### src/rtl/odo_pkg.sv
// Shared constants for the shaft odometer: completion-mode codes, FSM state
// encoding and default conditioning/stall timing.
package odo_pkg;

    localparam logic [1:0] ODO_BOTH  = 2'b00;
    localparam logic [1:0] ODO_AVG   = 2'b01;
    localparam logic [1:0] ODO_LEFT  = 2'b10;
    localparam logic [1:0] ODO_RIGHT = 2'b11;

    localparam logic [1:0] ST_IDLE  = 2'b00;
    localparam logic [1:0] ST_RUN   = 2'b01;
    localparam logic [1:0] ST_DONE  = 2'b10;
    localparam logic [1:0] ST_STALL = 2'b11;

    localparam int ODO_FILTER_CYCLES = 500;
    localparam int ODO_STALL_CYCLES  = 25_000_000;

endpackage

### src/rtl/shaft_pulse_filter.sv
// One encoder pin: 2-FF synchronizer, consecutive-sample glitch filter and a
// one-cycle strobe on each filtered rising edge.
module shaft_pulse_filter
    import odo_pkg::*;
#(
    parameter int FILTER_CYCLES = ODO_FILTER_CYCLES
) (
    input  logic clk,
    input  logic rst,
    input  logic pin,
    output logic strobe
);

    localparam int FW = $clog2(FILTER_CYCLES + 1);

    logic          sync1;
    logic          sync2;
    logic          level;
    logic          level_d;
    logic [FW-1:0] count;

    always_ff @(posedge clk or posedge rst) begin
        if (rst) begin
            sync1   <= 1'b0;
            sync2   <= 1'b0;
            level   <= 1'b0;
            level_d <= 1'b0;
            count   <= '0;
            strobe  <= 1'b0;
        end else begin
            sync1   <= pin;
            sync2   <= sync1;
            level_d <= level;
            strobe  <= level & ~level_d;
            // Any sample agreeing with the accepted level restarts the qualification run.
            if (sync2 == level) begin
                count <= '0;
            end else if (count == FW'(FILTER_CYCLES - 1)) begin
                level <= sync2;
                count <= '0;
            end else begin
                count <= count + FW'(1);
            end
        end
    end

endmodule

### src/rtl/shaft_odometer.sv
// Distance-based wheel travel measurement with a command/done/stall handshake.
// Optional stall watchdog enabled by defining ODO_STALL_EN.
module shaft_odometer
    import odo_pkg::*;
#(
    parameter int CNT_W         = 16,
    parameter int FILTER_CYCLES = ODO_FILTER_CYCLES,
    parameter int STALL_CYCLES  = ODO_STALL_CYCLES
) (
    input  logic             clk,
    input  logic             rst,
    input  logic             shaftPulseL,
    input  logic             shaftPulseR,
    input  logic             cmd_valid,
    output logic             cmd_ready,
    input  logic [CNT_W-1:0] cmd_target,
    input  logic [1:0]       cmd_mode,
    input  logic             cmd_abort,
    output logic             done,
    output logic             stall,
    output logic             busy,
    output logic [CNT_W-1:0] cnt_l,
    output logic [CNT_W-1:0] cnt_r
);

    localparam logic [CNT_W-1:0] CNT_MAX = '1;

    logic [1:0]       state_reg;
    logic [CNT_W-1:0] target_reg;
    logic [1:0]       mode_reg;
    logic             accept;
    logic             complete;
    logic             stall_hit;
    logic [1:0]       pins;
    logic [1:0]       strobes;
    logic [CNT_W-1:0] counts [2];
    logic [CNT_W:0]   sum;

    assign accept = cmd_valid && (state_reg == ST_IDLE);
    assign pins   = {shaftPulseR, shaftPulseL};

    genvar gi;
    generate
        for (gi = 0; gi < 2; gi++) begin : g_wheel
            logic [CNT_W-1:0] count_reg;

            shaft_pulse_filter #(.FILTER_CYCLES(FILTER_CYCLES)) u_filter (
                .clk    (clk),
                .rst    (rst),
                .pin    (pins[gi]),
                .strobe (strobes[gi])
            );

            // Accept clears the counter and swallows a coincident strobe.
            always_ff @(posedge clk or posedge rst) begin
                if (rst) begin
                    count_reg <= '0;
                end else if (accept) begin
                    count_reg <= '0;
                end else if (strobes[gi] && (count_reg != CNT_MAX)) begin
                    count_reg <= count_reg + CNT_W'(1);
                end
            end

            assign counts[gi] = count_reg;
        end
    endgenerate

    assign cnt_l = counts[0];
    assign cnt_r = counts[1];
    assign sum   = {1'b0, cnt_l} + {1'b0, cnt_r};

    always_comb begin
        complete = 1'b0;
        case (mode_reg)
            ODO_BOTH:  complete = (cnt_l >= target_reg) && (cnt_r >= target_reg);
            ODO_AVG:   complete = (sum[CNT_W:1] >= target_reg);
            ODO_LEFT:  complete = (cnt_l >= target_reg);
            default:   complete = (cnt_r >= target_reg);
        endcase
    end

`ifdef ODO_STALL_EN
    localparam int TW = $clog2(STALL_CYCLES + 1);

    logic [TW-1:0] timer_reg;

    always_ff @(posedge clk or posedge rst) begin
        if (rst) begin
            timer_reg <= '0;
        end else if (accept || (|strobes)) begin
            timer_reg <= '0;
        end else if (state_reg == ST_RUN) begin
            timer_reg <= timer_reg + TW'(1);
        end
    end

    assign stall_hit = (state_reg == ST_RUN) && (timer_reg == TW'(STALL_CYCLES - 1));
    assign stall     = (state_reg == ST_STALL);
`else
    // No watchdog in this build; the limit parameter stays for a uniform interface.
    assign stall_hit = (STALL_CYCLES < 0);
    assign stall     = 1'b0;
`endif

    always_ff @(posedge clk or posedge rst) begin
        if (rst) begin
            state_reg  <= ST_IDLE;
            target_reg <= '0;
            mode_reg   <= ODO_BOTH;
        end else begin
            case (state_reg)
                ST_IDLE: begin
                    if (cmd_valid) begin
                        state_reg  <= ST_RUN;
                        target_reg <= cmd_target;
                        mode_reg   <= cmd_mode;
                    end
                end
                // Abort beats completion, completion beats stall.
                ST_RUN: begin
                    if (cmd_abort) begin
                        state_reg <= ST_IDLE;
                    end else if (complete) begin
                        state_reg <= ST_DONE;
                    end else if (stall_hit) begin
                        state_reg <= ST_STALL;
                    end
                end
                default: state_reg <= ST_IDLE;
            endcase
        end
    end

    assign cmd_ready = (state_reg == ST_IDLE);
    assign busy      = (state_reg == ST_RUN);
    assign done      = (state_reg == ST_DONE);

endmodule

### config.mk
export PLATFORM = asap7
export DESIGN_NAME = shaft_odometer
export DESIGN_NICKNAME = d
export VERILOG_FILES = /design/src/rtl/odo_pkg.sv /design/src/rtl/shaft_pulse_filter.sv /design/src/rtl/shaft_odometer.sv
export SDC_FILE = /design/constraint.sdc
export NUM_CORES = 1
export LEC_CHECK = 0
export BUFFER_PORTS_ARGS = -buffer_cell BUFx2_ASAP7_75t_R
export CORE_ASPECT_RATIO = 2
export CORE_MARGIN = 0.75
export CORE_UTILIZATION = 65
export CORNER = WC
export DETAILED_ROUTE_END_ITERATION = 16
export GPL_TIMING_DRIVEN = 0
export PLACE_DENSITY = 0.88
export SLEW_MARGIN = 20
export SYNTH_ARGS = -nofsm -noshare
export SYNTH_HDL_FRONTEND = slang
export SYNTH_SLANG_ARGS = --single-unit
### constraint.sdc
# times in ps, capacitances in fF
create_clock -name clk -period 1543 [get_ports clk]
set_clock_uncertainty 20 [all_clocks]
set_input_delay 154.3 -clock clk [delete_from_list [all_inputs] [get_ports clk]]
set_output_delay 154.3 -clock clk [all_outputs]
set_load 1 [all_outputs]
==> metrics.cfg, run 1 <==
[outcome]
outcome = finished, final reports clean

[pwr]
p_switching_uw = 54.8
peakVddDrop_uv = 770
pwr-share-seq_pct = 34.5
power_frac_comb_pct = 43.1
p_int_uw = 83.8
power_leakage_uw = 1.24
switching_share_pct = 39.2
power_frac_clock_pct = 22.3
power.density_nw_per_um2 = 1360

[critical_path]
reg2reg_depth = 12
cp_max_fo = 7
cp-end-kind = register
cp.arrival_ps = 851
required_ps = 1593
crit_path_start = cnt_r[0]
r2r-end = state_reg[0]
start_kind = register
reg2reg_slack_ps = 742
timing.rr.start = cnt_r[0]
worstSetupPathType = register to register

[synth]
synth_top_area_share_pct = 34.1
syn-cell-area_um2 = 89.0
ys_types = 52
yosys.area_share.simple_pct = 28.2
yosys_warnings = 1
yosys-top-cells-area = DFFASRHQNx1, XNOR2x2, AND3x1
synth-compound-area-share_pct = 19.3
synth_comb_area_leader = simple AND/OR/NAND/NOR gates
synth-seq-cells = 80
yosysSeqAreaShare_pct = 34.1
yosys.area.top_type = DFFASRHQNx1
yosys.area_share.xor_xnor_pct = 8.31
synth_area_per_cell_um2 = 0.133
synthCells = 667
synth-adder-area-share_pct = 2.44

[cells_and_area]
largest_reg_flops = 18
finalNetCount = 842
drive_gt1_share_pct = 42.0
antenna_cells = 0
seq_area_um2 = 30.3
multi_input_area_um2 = 51.8
syn_to_final_growth_pct = 15.8
fill_cells = 696

[place]
port_buffers = 58
place_ws_ps = 755
hpwl_um = 1620
globalplace.congestion = 0.637

[drt]
via_per_inst = 7.17
drt-m2-wl_um = 525
drc = 0
ant_nets = 0
dr_wl_m4_um = 119
avgRoutedWirePerCell_um = 2.12
drtIter0Drc = 133
vias = 6769
wl_m3_um = 1210
drt_wl_total_um = 2000
first_pass_iters = 4

[floorplanning]
coreArea_um2 = 136
num_rows = 61
ios = 60
die_h_um = 18.0
start_util_pct = 65.4
dieArea_um2 = 176
fp.dieW_um = 9.77

[timing]
setup_slack_ps = 742
tightest_slew_ps = 130
tns_ps = 0
final_hold_viol_count = 0
final-setup-viol-count = 0
maxSlewViolCount = 0
rsz0062_at_grt = no
fmax_ghz = 1.25
slew_headroom_pct = 59.4
fin_crit_ps = 801
fin_crit_sh_pct = 51.9

[global_routing]
grt_pass1_wl_um = 3140
grt_start_max_net_pins = 33
grt-ovfl-total = 0
grt_pass1_vias = 6682
track_usage_pct = 14.1

[worst_hold_path]
hold_depth = 1
whs_endpoint = g_wheel[1].u_filter.sync1
hp-start = shaftPulseR
hold_class = input pin to register

[clocking]
cts_tree = done
cts_buffers = 9
cts_sinks = 80
hold_buffers = 0
clk_latency_ps = 97
cts_setup_buffers = 0
clk_pin_slew_ps = 42
root_buffer = BUFx4
cts_resized = 0
htree_num_levels = 3
clockBufferDepth = 2

[flow_run]
drv_cap = 0

## metrics by stage
stage / cell area, um2 / instances / power [uW] / util (%) / hold WS [ps]
final: 103 / 944 / 140 / 75.7 / 31.6
after global routing: 103 / 944 / 144 / 75.7 / 22.0
after CTS: 103 / 944 / 139 / 75.7 / 27.9
after detailed placement: 101 / 928 / 109 / 74.2 / 49.5
after global placement: 100 / 926 / 107 / 73.7 / 49.6
after floorplan: 92.5 / 746 / 98.5 / - / 47.2
## cells in the mapped netlist, drive strengths merged
| master | count |
|---|---|
| AND2 | 37 |
| AND3 | 47 |
| AND4 | 13 |
| AND5 | 3 |
| AO21 | 20 |
| AO22 | 10 |
| AO221 | 9 |
| AO222 | 2 |
| AO31 | 1 |
| AOI21 | 6 |
| AOI211 | 1 |
| AOI22 | 8 |
| BUF | 42 |
| DFFASRHQN | 80 |
| FA | 1 |
| INV | 67 |
| MAJ | 15 |
| NAND2 | 45 |
| NAND3 | 1 |
| NOR2 | 13 |
| NOR3 | 5 |
| OA21 | 39 |
| OA211 | 18 |
| OA22 | 6 |
| OA221 | 1 |
| OA222 | 1 |
| OA31 | 2 |
| OA33 | 2 |
| OAI21 | 15 |
| OAI22 | 2 |
| OR2 | 42 |
| OR3 | 39 |
| OR4 | 21 |
| OR5 | 5 |
| TIEHI | 1 |
| TIELO | 1 |
| XNOR2 | 28 |
| XOR2 | 18 |
## logic make-up after synthesis
kind of cell               Yosys count
xor gates and xnor gates            46
buffers and inverters              109
adders and majority gates           16
DFF                                 80
AOI/OAI and AO/OA                  143
and+or+nand+nor                    271
other                                2
## how the worst max path moves through the flow
stage                              end
after CTS                 state_reg[0]
after detailed placement  state_reg[0]
after floorplan           state_reg[0]
final                     state_reg[0]
after global placement    state_reg[0]
after global routing      state_reg[0]
## routing by layer
metal / part of all wire [%] / vias to the layer above / GRT usage, %
M4: 5.9 / 113 / 2.54
M6: 0 / 0 / 0
M1: - / 2533 / -
M3: 60 / 399 / 35.9
M5: 7.3 / 0 / 7.87
M7: 0 / - / 0
M2: 26 / 3724 / 21.6
## critical path, stage by stage, from the launching register on
cell         delay (ps)
DFFASRHQNx1         131
OR2x2                52
FAx1                 46
OA211x2              73
BUFx6f               33
OA21x2               51
OR5x1                75
OA211x2              61
OA211x2              59
OA211x2              61
OA211x2              53
AOI211x1             25
OR3x1                30
## cell type report
type                    count  share of cell area, %
clock inverters             6                  0.990
well taps                 122                   3.45
inverters                  67                   3.01
plain buffers              42                   3.56
flip-flops and latches     80                   29.4
tie cells                  81                   3.44
multi-input cells         476                   50.3
clock buffers              10                   1.09
repair buffers             60                   4.72
## power groups by stage
stage	Clock, uW	Combinational [uW]	Sequential (uW)
after floorplan	0	50.4	48.1
after global placement	0	57.9	49.3
after detailed placement	0	59.5	49.4
after CTS	31.4	59.7	48.3
after global routing	33.1	62.5	48.8
final	31.2	60.3	48.3
## cells in the final DEF (no fill, tap or decap), types with 17 or more instances in the layout
cell | netlist | final
BUFx2 | 30 | 88
DFFASRHQNx1 | 80 | 80
TIEHIx1 | 1 | 80
INVx1 | 64 | 63
AND3x1 | 46 | 46
NAND2x1 | 44 | 44
OR2x2 | 40 | 40
OA21x2 | 39 | 39
OR3x1 | 38 | 38
AND2x2 | 37 | 37
XNOR2x2 | 27 | 27
AO21x1 | 20 | 20
OA211x2 | 18 | 18
XOR2x2 | 18 | 18
OR4x1 | 17 | 17
No activity file was read; power rests on OpenSTA's default activity.
==> run 2: changes to the inputs <==
--- a/config.mk
+++ b/config.mk
@@ -8,11 +8,11 @@
 export BUFFER_PORTS_ARGS = -buffer_cell BUFx2_ASAP7_75t_R
 export CORE_ASPECT_RATIO = 2
 export CORE_MARGIN = 0.75
-export CORE_UTILIZATION = 65
+export CORE_UTILIZATION = 61
 export CORNER = WC
 export DETAILED_ROUTE_END_ITERATION = 16
 export GPL_TIMING_DRIVEN = 0
-export PLACE_DENSITY = 0.88
+export PLACE_DENSITY = 0.83
 export SLEW_MARGIN = 20
 export SYNTH_ARGS = -nofsm -noshare
 export SYNTH_HDL_FRONTEND = slang
==> constraint.sdc (replaced) <==
# times in ps, capacitances in fF
create_clock -name clk -period 770 [get_ports clk]
set_clock_uncertainty 20 [all_clocks]
set_input_delay 77 -clock clk [delete_from_list [all_inputs] [get_ports clk]]
set_output_delay 77 -clock clk [all_outputs]
set_load 1 [all_outputs]
==> run 2 against run 1 <==
First-iteration DRC count up 5.3%. Sequential power up 100%. Largest power group unchanged. Sequential share of layout area down 0.62 points. Die area up 5.8%. Worst setup slack worse by 730 ps. Combinational power up 100%. Global-route usage down 0.30 points. Via count up 2.5%. Clock-buffer cell count up 1. Flip-flop and latch count unchanged. Largest cell class unchanged. Highest routed layer unchanged.
==> metrics.cfg, run 2 (synthesized netlist as in run 1, its figures left out) <==
[critical_path]
slowest_stage = DFFASRHQNx1
cp-end-kind = register
worstPathCellList = FAx1 > OA211x2 > BUFx6f > OA21x2 > OR5x1 > OA211x2 > OA211x2 > OA211x2 > OA211x2 > AOI211x1 > OR3x1
critPathMaxStageDelay_ps = 125  ; -6 ps
timing.rr.start = cnt_l[1]
required_ps = 821  ; -772 ps
reg2reg_slack_ps = 13  ; -729 ps
critPathMostFrequentCell = OA211x2
cp_max_fo = 7  ; unchanged
r2r-end = state_reg[0]
worstSetupPathType = register to register
reg2reg_depth = 11  ; -1
cp.arrival_ps = 807  ; -43 ps
start_kind = register

[clocking]
cts_resized = 0  ; unchanged
cts_sinks = 80  ; unchanged
htree_num_levels = 3  ; unchanged
clk_latency_ps = 97  ; about the same
cts_tree = done
cts_buffers = 9  ; unchanged
clockBufferDepth = 2  ; unchanged
clk_pin_slew_ps = 40  ; about the same
root_buffer = BUFx4

[flow_run]
drv_cap = 0  ; unchanged

[timing]
tightest_slew_ps = 119  ; -10.8 ps
slew_headroom_pct = 62.8  ; +3.4 points
fin_crit_ps = 757  ; -44.1 ps
fin_hold_ws_ps = 7.82  ; -23.8 ps
maxSlewViolCount = 0  ; unchanged
final_hold_viol_count = 0  ; unchanged
fmax_ghz = 1.32  ; +5.8%
final-setup-viol-count = 0  ; unchanged
fin_crit_sh_pct = 98.3  ; +46 points
tns_ps = 0  ; unchanged

[drt]
via_per_inst = 7.07  ; -1.4%
vias = 6937  ; +2.5%
ant_nets = 0  ; unchanged
avgRoutedWirePerCell_um = 2.08  ; -2.0%
first_pass_iters = 5  ; +1
drc = 0  ; unchanged
drt_wl_total_um = 2040  ; +1.8%
drtIter0Drc = 140  ; +5.3%

[pwr]
peakVddDrop_uv = 1700  ; +120%
power.density_nw_per_um2 = 2650  ; +95%
power_leakage_uw = 1.28  ; +2.9%

[place]
hpwl_um = 1610  ; -0.23%
dp.cells = 932  ; +0.43%
port_buffers = 58  ; unchanged
globalplace.congestion = 0.626  ; -1.6%

[floorplanning]
start_util_pct = 61.3  ; -4.1 points
fp.dieW_um = 10.0  ; +2.7%
coreArea_um2 = 145  ; +6.7%
ios = 60  ; unchanged
num_rows = 63  ; +3.3%
die_h_um = 18.6  ; +3.0%
dieArea_um2 = 187  ; +5.8%

[cells_and_area]
layout_common_cells = BUFx2, DFFASRHQNx1, TIEHIx1
antenna_cells = 0  ; unchanged
finalNetCount = 875  ; +3.9%
final_common_cell = BUFx2
fin_util_pct = 72.6  ; -3.2 points
final_cells = 981  ; +3.9%
largest_reg_flops = 18  ; unchanged
drive_gt1_share_pct = 44.2  ; +2.2 points
syn_to_final_growth_pct = 18.3

[worst_hold_path]
hold_depth = 3  ; +2
hold_class = input pin to register
whs_endpoint = g_wheel[1].u_filter.sync1
hp-start = shaftPulseR

[global_routing]
track_usage_pct = 13.8  ; -0.30 points
grt-ovfl-total = 0  ; unchanged
grt_start_max_net_pins = 32  ; -3.0%
grt_pass1_vias = 6757  ; +1.1%
grt_pass1_wl_um = 3210  ; +2.3%

[outcome]
outcome = finished, final reports clean

==> run 2: cell type report <==
class | count | area, um2
sequential | 80 | 30.3
tap | 126 | 3.67
buffer | 42 | 3.67
clock buffer | 11 | 1.17
tie | 81 | 3.54
timing repair buffer | 93 | 7.28
multi-input combinational | 476 | 51.8
fill | 785 | 39.8
inverter | 67 | 3.11
clock inverter | 5 | 0.685
==> run 2: where the power goes <==
group          total (uW)  leakage, uW  switching, uW  internal [uW]
clock                60.6       0.0270           36.6           24.0
combinational         122         1.08           59.6           61.2
sequential           96.5        0.164           13.1           83.2
total                 279         1.28            109            168
==> run 2: worst max-delay path: cells and delay by family, from the launching register on <==
kind                       cells  cell delay [ps]
AOI/OAI and AO/OA              7              381
DFF                            1              125
and+or+nand+nor                2              106
adders and majority gates      1               62
buffers and inverters          1               33
==> run 2: metal layers <==
layer | vias to the layer above | wire length [um] | track usage, %
M1 | 2600 | - | -
M2 | 3862 | 559 | 23.3
M3 | 384 | 1240 | 34.2
M4 | 91 | 121 | 2.45
M5 | 0 | 118 | 6.11
M6 | 0 | 0 | 0
M7 | - | 0 | 0
==> run 2: repair_timing <==
item | 4_1_cts | 5_1_grt
setup buffers | 3 | 6
hold buffers | 24 | 0
setup endpoints to repair | 2 | 2
pin swaps | 0 | 1
gates cloned | 0 | 0
hold endpoints to repair | 40 | 0
==> run 2: how the worst max path moves through the flow <==
stage,start,endpoint,slack [ps],depth (start not counted)
finish,cnt_l[1],state_reg[0],13,11
floorplan,cnt_r[0],state_reg[0],32,12
global placement,cnt_r[0],state_reg[0],-8,12
detailed placement,cnt_r[0],state_reg[0],-21,12
global route,cnt_l[1],state_reg[0],-1,11
CTS,cnt_l[1],state_reg[0],3,11
==> run 2: stage by stage <==
stage | worst slack [ps] | total power, uW | instance area (um2)
after floorplan | 32.1 | 196 | 92.5
after global placement | -8.01 | 214 | 100
after detailed placement | -20.6 | 217 | 101
after CTS | 3.15 | 278 | 105
after global routing | -1.23 | 289 | 105
final | 13.4 | 279 | 105
==> run 3: changes to the inputs <==
--- a/config.mk
+++ b/config.mk
@@ -5,14 +5,16 @@
 export SDC_FILE = /design/constraint.sdc
 export NUM_CORES = 1
 export LEC_CHECK = 0
+export ABC_AREA = 1
 export BUFFER_PORTS_ARGS = -buffer_cell BUFx2_ASAP7_75t_R
 export CORE_ASPECT_RATIO = 2
 export CORE_MARGIN = 0.75
-export CORE_UTILIZATION = 61
+export CORE_UTILIZATION = 60
 export CORNER = WC
 export DETAILED_ROUTE_END_ITERATION = 16
 export GPL_TIMING_DRIVEN = 0
-export PLACE_DENSITY = 0.83
+export HOLD_SLACK_MARGIN = 12.0
+export PLACE_DENSITY = 0.81
 export SLEW_MARGIN = 20
 export SYNTH_ARGS = -nofsm -noshare
 export SYNTH_HDL_FRONTEND = slang
==> run 3 against run 2 <==
Critical endpoint is now state_reg[1]. First-iteration DRC count down 2.1%. Critical path depth up 4. Die area up 16%. Synthesized cell count up 30%. Flip-flop and latch count unchanged. Register-to-register slack better by 21 ps. Largest cell class unchanged. Worst setup slack better by 21 ps.
==> metrics.cfg, run 3 <==
[timing]
fmax_ghz = 1.36  ; +2.9%
fin_crit_ps = 735  ; -21.5 ps
slew_headroom_pct = 55.0  ; -7.8 points
tightest_slew_ps = 144  ; +25.1 ps
maxSlewViolCount = 0  ; unchanged
final_hold_viol_count = 0  ; unchanged
fin_crit_sh_pct = 95.5  ; -2.8 points
final-setup-viol-count = 0  ; unchanged
tns_ps = 0  ; unchanged
rsz0062_at_grt = no

[drt]
ant_nets = 0  ; unchanged
first_pass_iters = 4  ; -1
drt_wl_total_um = 2300  ; +13%
wl_m3_um = 1450  ; +17%
drtIter0Drc = 137  ; -2.1%
via_per_inst = 6.54  ; -7.5%
avgRoutedWirePerCell_um = 1.91  ; -8.3%
drc = 0  ; unchanged
drt-m2-wl_um = 640  ; +14%
vias = 7892  ; +14%
dr_wl_m4_um = 128  ; +5.8%

[pwr]
peakVddDrop_uv = 1170  ; -31%
power_leakage_uw = 1.39  ; +8.7%
power.density_nw_per_um2 = 2680  ; +1.0%
finalPower_uw = 325  ; +17%

[clocking]
clk_pin_slew_ps = 43  ; +3 ps
root_buffer = BUFx4
cts_sinks = 80  ; unchanged
cts_buffers = 9  ; unchanged
cts_resized = 0  ; unchanged
clockBufferDepth = 2  ; unchanged
cts_tree = done
clk_latency_ps = 97  ; about the same
htree_num_levels = 3  ; unchanged

[cells_and_area]
finalNetCount = 1091  ; +25%
fin_util_pct = 71.6  ; -0.93 points
largest_reg_flops = 18  ; unchanged
layout_common_cells = INVx1, BUFx2, NOR2x1
final_common_cell = INVx1
final_cells = 1207  ; +23%
syn_to_final_growth_pct = 17.5
drive_gt1_share_pct = 27.3  ; -17 points
final_area_um2 = 121  ; +15%
antenna_cells = 0  ; unchanged

[global_routing]
track_usage_pct = 13.6  ; -0.24 points
grt_start_max_net_pins = 32  ; unchanged
grt_pass1_wl_um = 3630  ; +13%
grt_pass1_vias = 7467  ; +11%
grt-ovfl-total = 0  ; unchanged

[floorplanning]
start_util_pct = 61.0  ; -0.37 points
ios = 60  ; unchanged
coreArea_um2 = 170  ; +17%
num_rows = 68  ; +7.9%
fp.dieW_um = 10.8  ; +7.4%
dieArea_um2 = 216  ; +16%
die_h_um = 20.1  ; +8.0%

[place]
post_dp_cell_area_um2 = 116  ; +15%
globalplace.congestion = 0.624  ; -0.32%
dp.cells = 1145  ; +23%
hpwl_um = 1860  ; +15%
port_buffers = 58  ; unchanged

[worst_hold_path]
hold_class = input pin to register

[critical_path]
cp_max_fo = 5  ; -2
worstPathCellList = NOR2x1 > INVx1 > FAx1 > INVx1 > OAI21x1 > NAND2x1 > OAI21x1 > AOI21x1 > OAI21x1 > XOR2x2 > NOR3x1 > NAND2x1 > AOI21x1 > OAI21x1 > AOI21x1
cp_top_family = compound AO/OA/AOI/OAI gates
start_kind = register
critPathMaxStageDelay_ps = 134  ; +9 ps
critPathMostFrequentCell = OAI21x1
slowest_stage = DFFASRHQNx1
required_ps = 820  ; about the same
cp.arrival_ps = 785  ; -22 ps
cp-end-kind = register
path_buf_inv = 2  ; +1
worstSetupPathType = register to register

[synth]
synth-adder-area-share_pct = 1.98  ; -0.47 points
synthCells = 869  ; +30%
yosysSeqAreaShare_pct = 29.3  ; -4.7 points
synth.most_common_cell = INVx1
yosys.area.top_type = DFFASRHQNx1
yosys.area_share.xor_xnor_pct = 4.99  ; -3.3 points
synth_top_area_share_pct = 29.3  ; -4.7 points
synth-compound-area-share_pct = 23.1  ; +3.9 points
synth_area_per_cell_um2 = 0.119  ; -11%
synthArstFlopShare_pct = 100  ; unchanged
synth_ff_type = DFFASRHQNx1
yosys_warnings = 1  ; unchanged
ys_types = 40  ; -23%
yosys-top-cells-area = DFFASRHQNx1, NOR2x1, NAND2x1
syn-cell-area_um2 = 103  ; +16%
synth-seq-cells = 80  ; unchanged
synth_comb_area_leader = simple AND/OR/NAND/NOR gates
synthTopCellsByCount = INVx1, NOR2x1, NAND2x1
yosys.area_share.simple_pct = 30.0  ; +1.8 points

[flow_run]
drv_cap = 0  ; unchanged

[outcome]
outcome = finished, final reports clean

## run 3: logic make-up (layout without fill, tap and decap cells)
family,Yosys count,in the layout
fa+ha+maj,15,15
buf+inv,200,323
compound gates,214,214
other cells,2,81
xor+xnor,32,32
simple gates,326,326
flops,80,80
## run 3: power by group
part / switching [uW] / internal (uW) / total [uW]
combinational: 99.7 / 68.6 / 169
clock: 37.8 / 24.0 / 61.8
sequential: 11.7 / 81.8 / 93.7
total: 149 / 174 / 325
## run 3: per-layer routing
metal | up-vias | global-route usage (%) | part of all wire (%)
M3 | 391 | 34.3 | 63
M5 | 0 | 4.27 | 3.6
M1 | 3072 | - | -
M2 | 4349 | 23.6 | 28
M6 | 0 | 0 | 0
M4 | 80 | 2.02 | 5.6
M7 | - | 0 | 0
## run 3: worst min-delay path, delay by kind of cell
family	cells	cell delay, ps
and+or+nand+nor	1	26
AOI/OAI and AO/OA	1	12
buffers and inverters	4	65
## run 3: stage by stage
| step | setup slack [ps] | hold slack [ps] |
|---|---|---|
| 2_1_floorplan | 103 | 38.1 |
| 3_3_place_gp | 43.5 | 47.6 |
| 3_5_place_dp | 38.0 | 49.4 |
| 4_1_cts | 34.5 | 29.7 |
| 5_1_grt | 2.11 | 27.4 |
| 6_report | 34.9 | 33.4 |
## run 3: layout make-up
cell class / instances / area (um2)
multi-input cells: 587 / 62.1
fillers: 988 / 48.1
flip-flops and latches: 80 / 30.3
repair buffers: 107 / 8.49
inverters: 159 / 7.16
well taps: 136 / 3.97
plain buffers: 41 / 3.70
tie cells: 81 / 3.54
clock buffers: 10 / 1.09
clock inverters: 6 / 1.04
## run 3: timing repair
action | 4_1_cts | 5_1_grt
setup buffers | 0 | 0
hold buffers | 46 | 0
endpoints found under the hold margin | 52 | 0
## run 3: worst paths after layout
kind	start	end	slack (ps)	cells past startpoint
setup / recovery	cnt_r[0]	state_reg[1]	35	15
hold / removal	cmd_abort	state_reg[1]	33	6
max in group asynchronous	rst	g_wheel[0].u_filter.level	604	6
hold reg to reg	g_wheel[1].u_filter.sync1	g_wheel[1].u_filter.sync2	48	1
min in group asynchronous	rst	target_reg[13]	40	5
setup reg to reg	cnt_r[0]	state_reg[1]	35	15
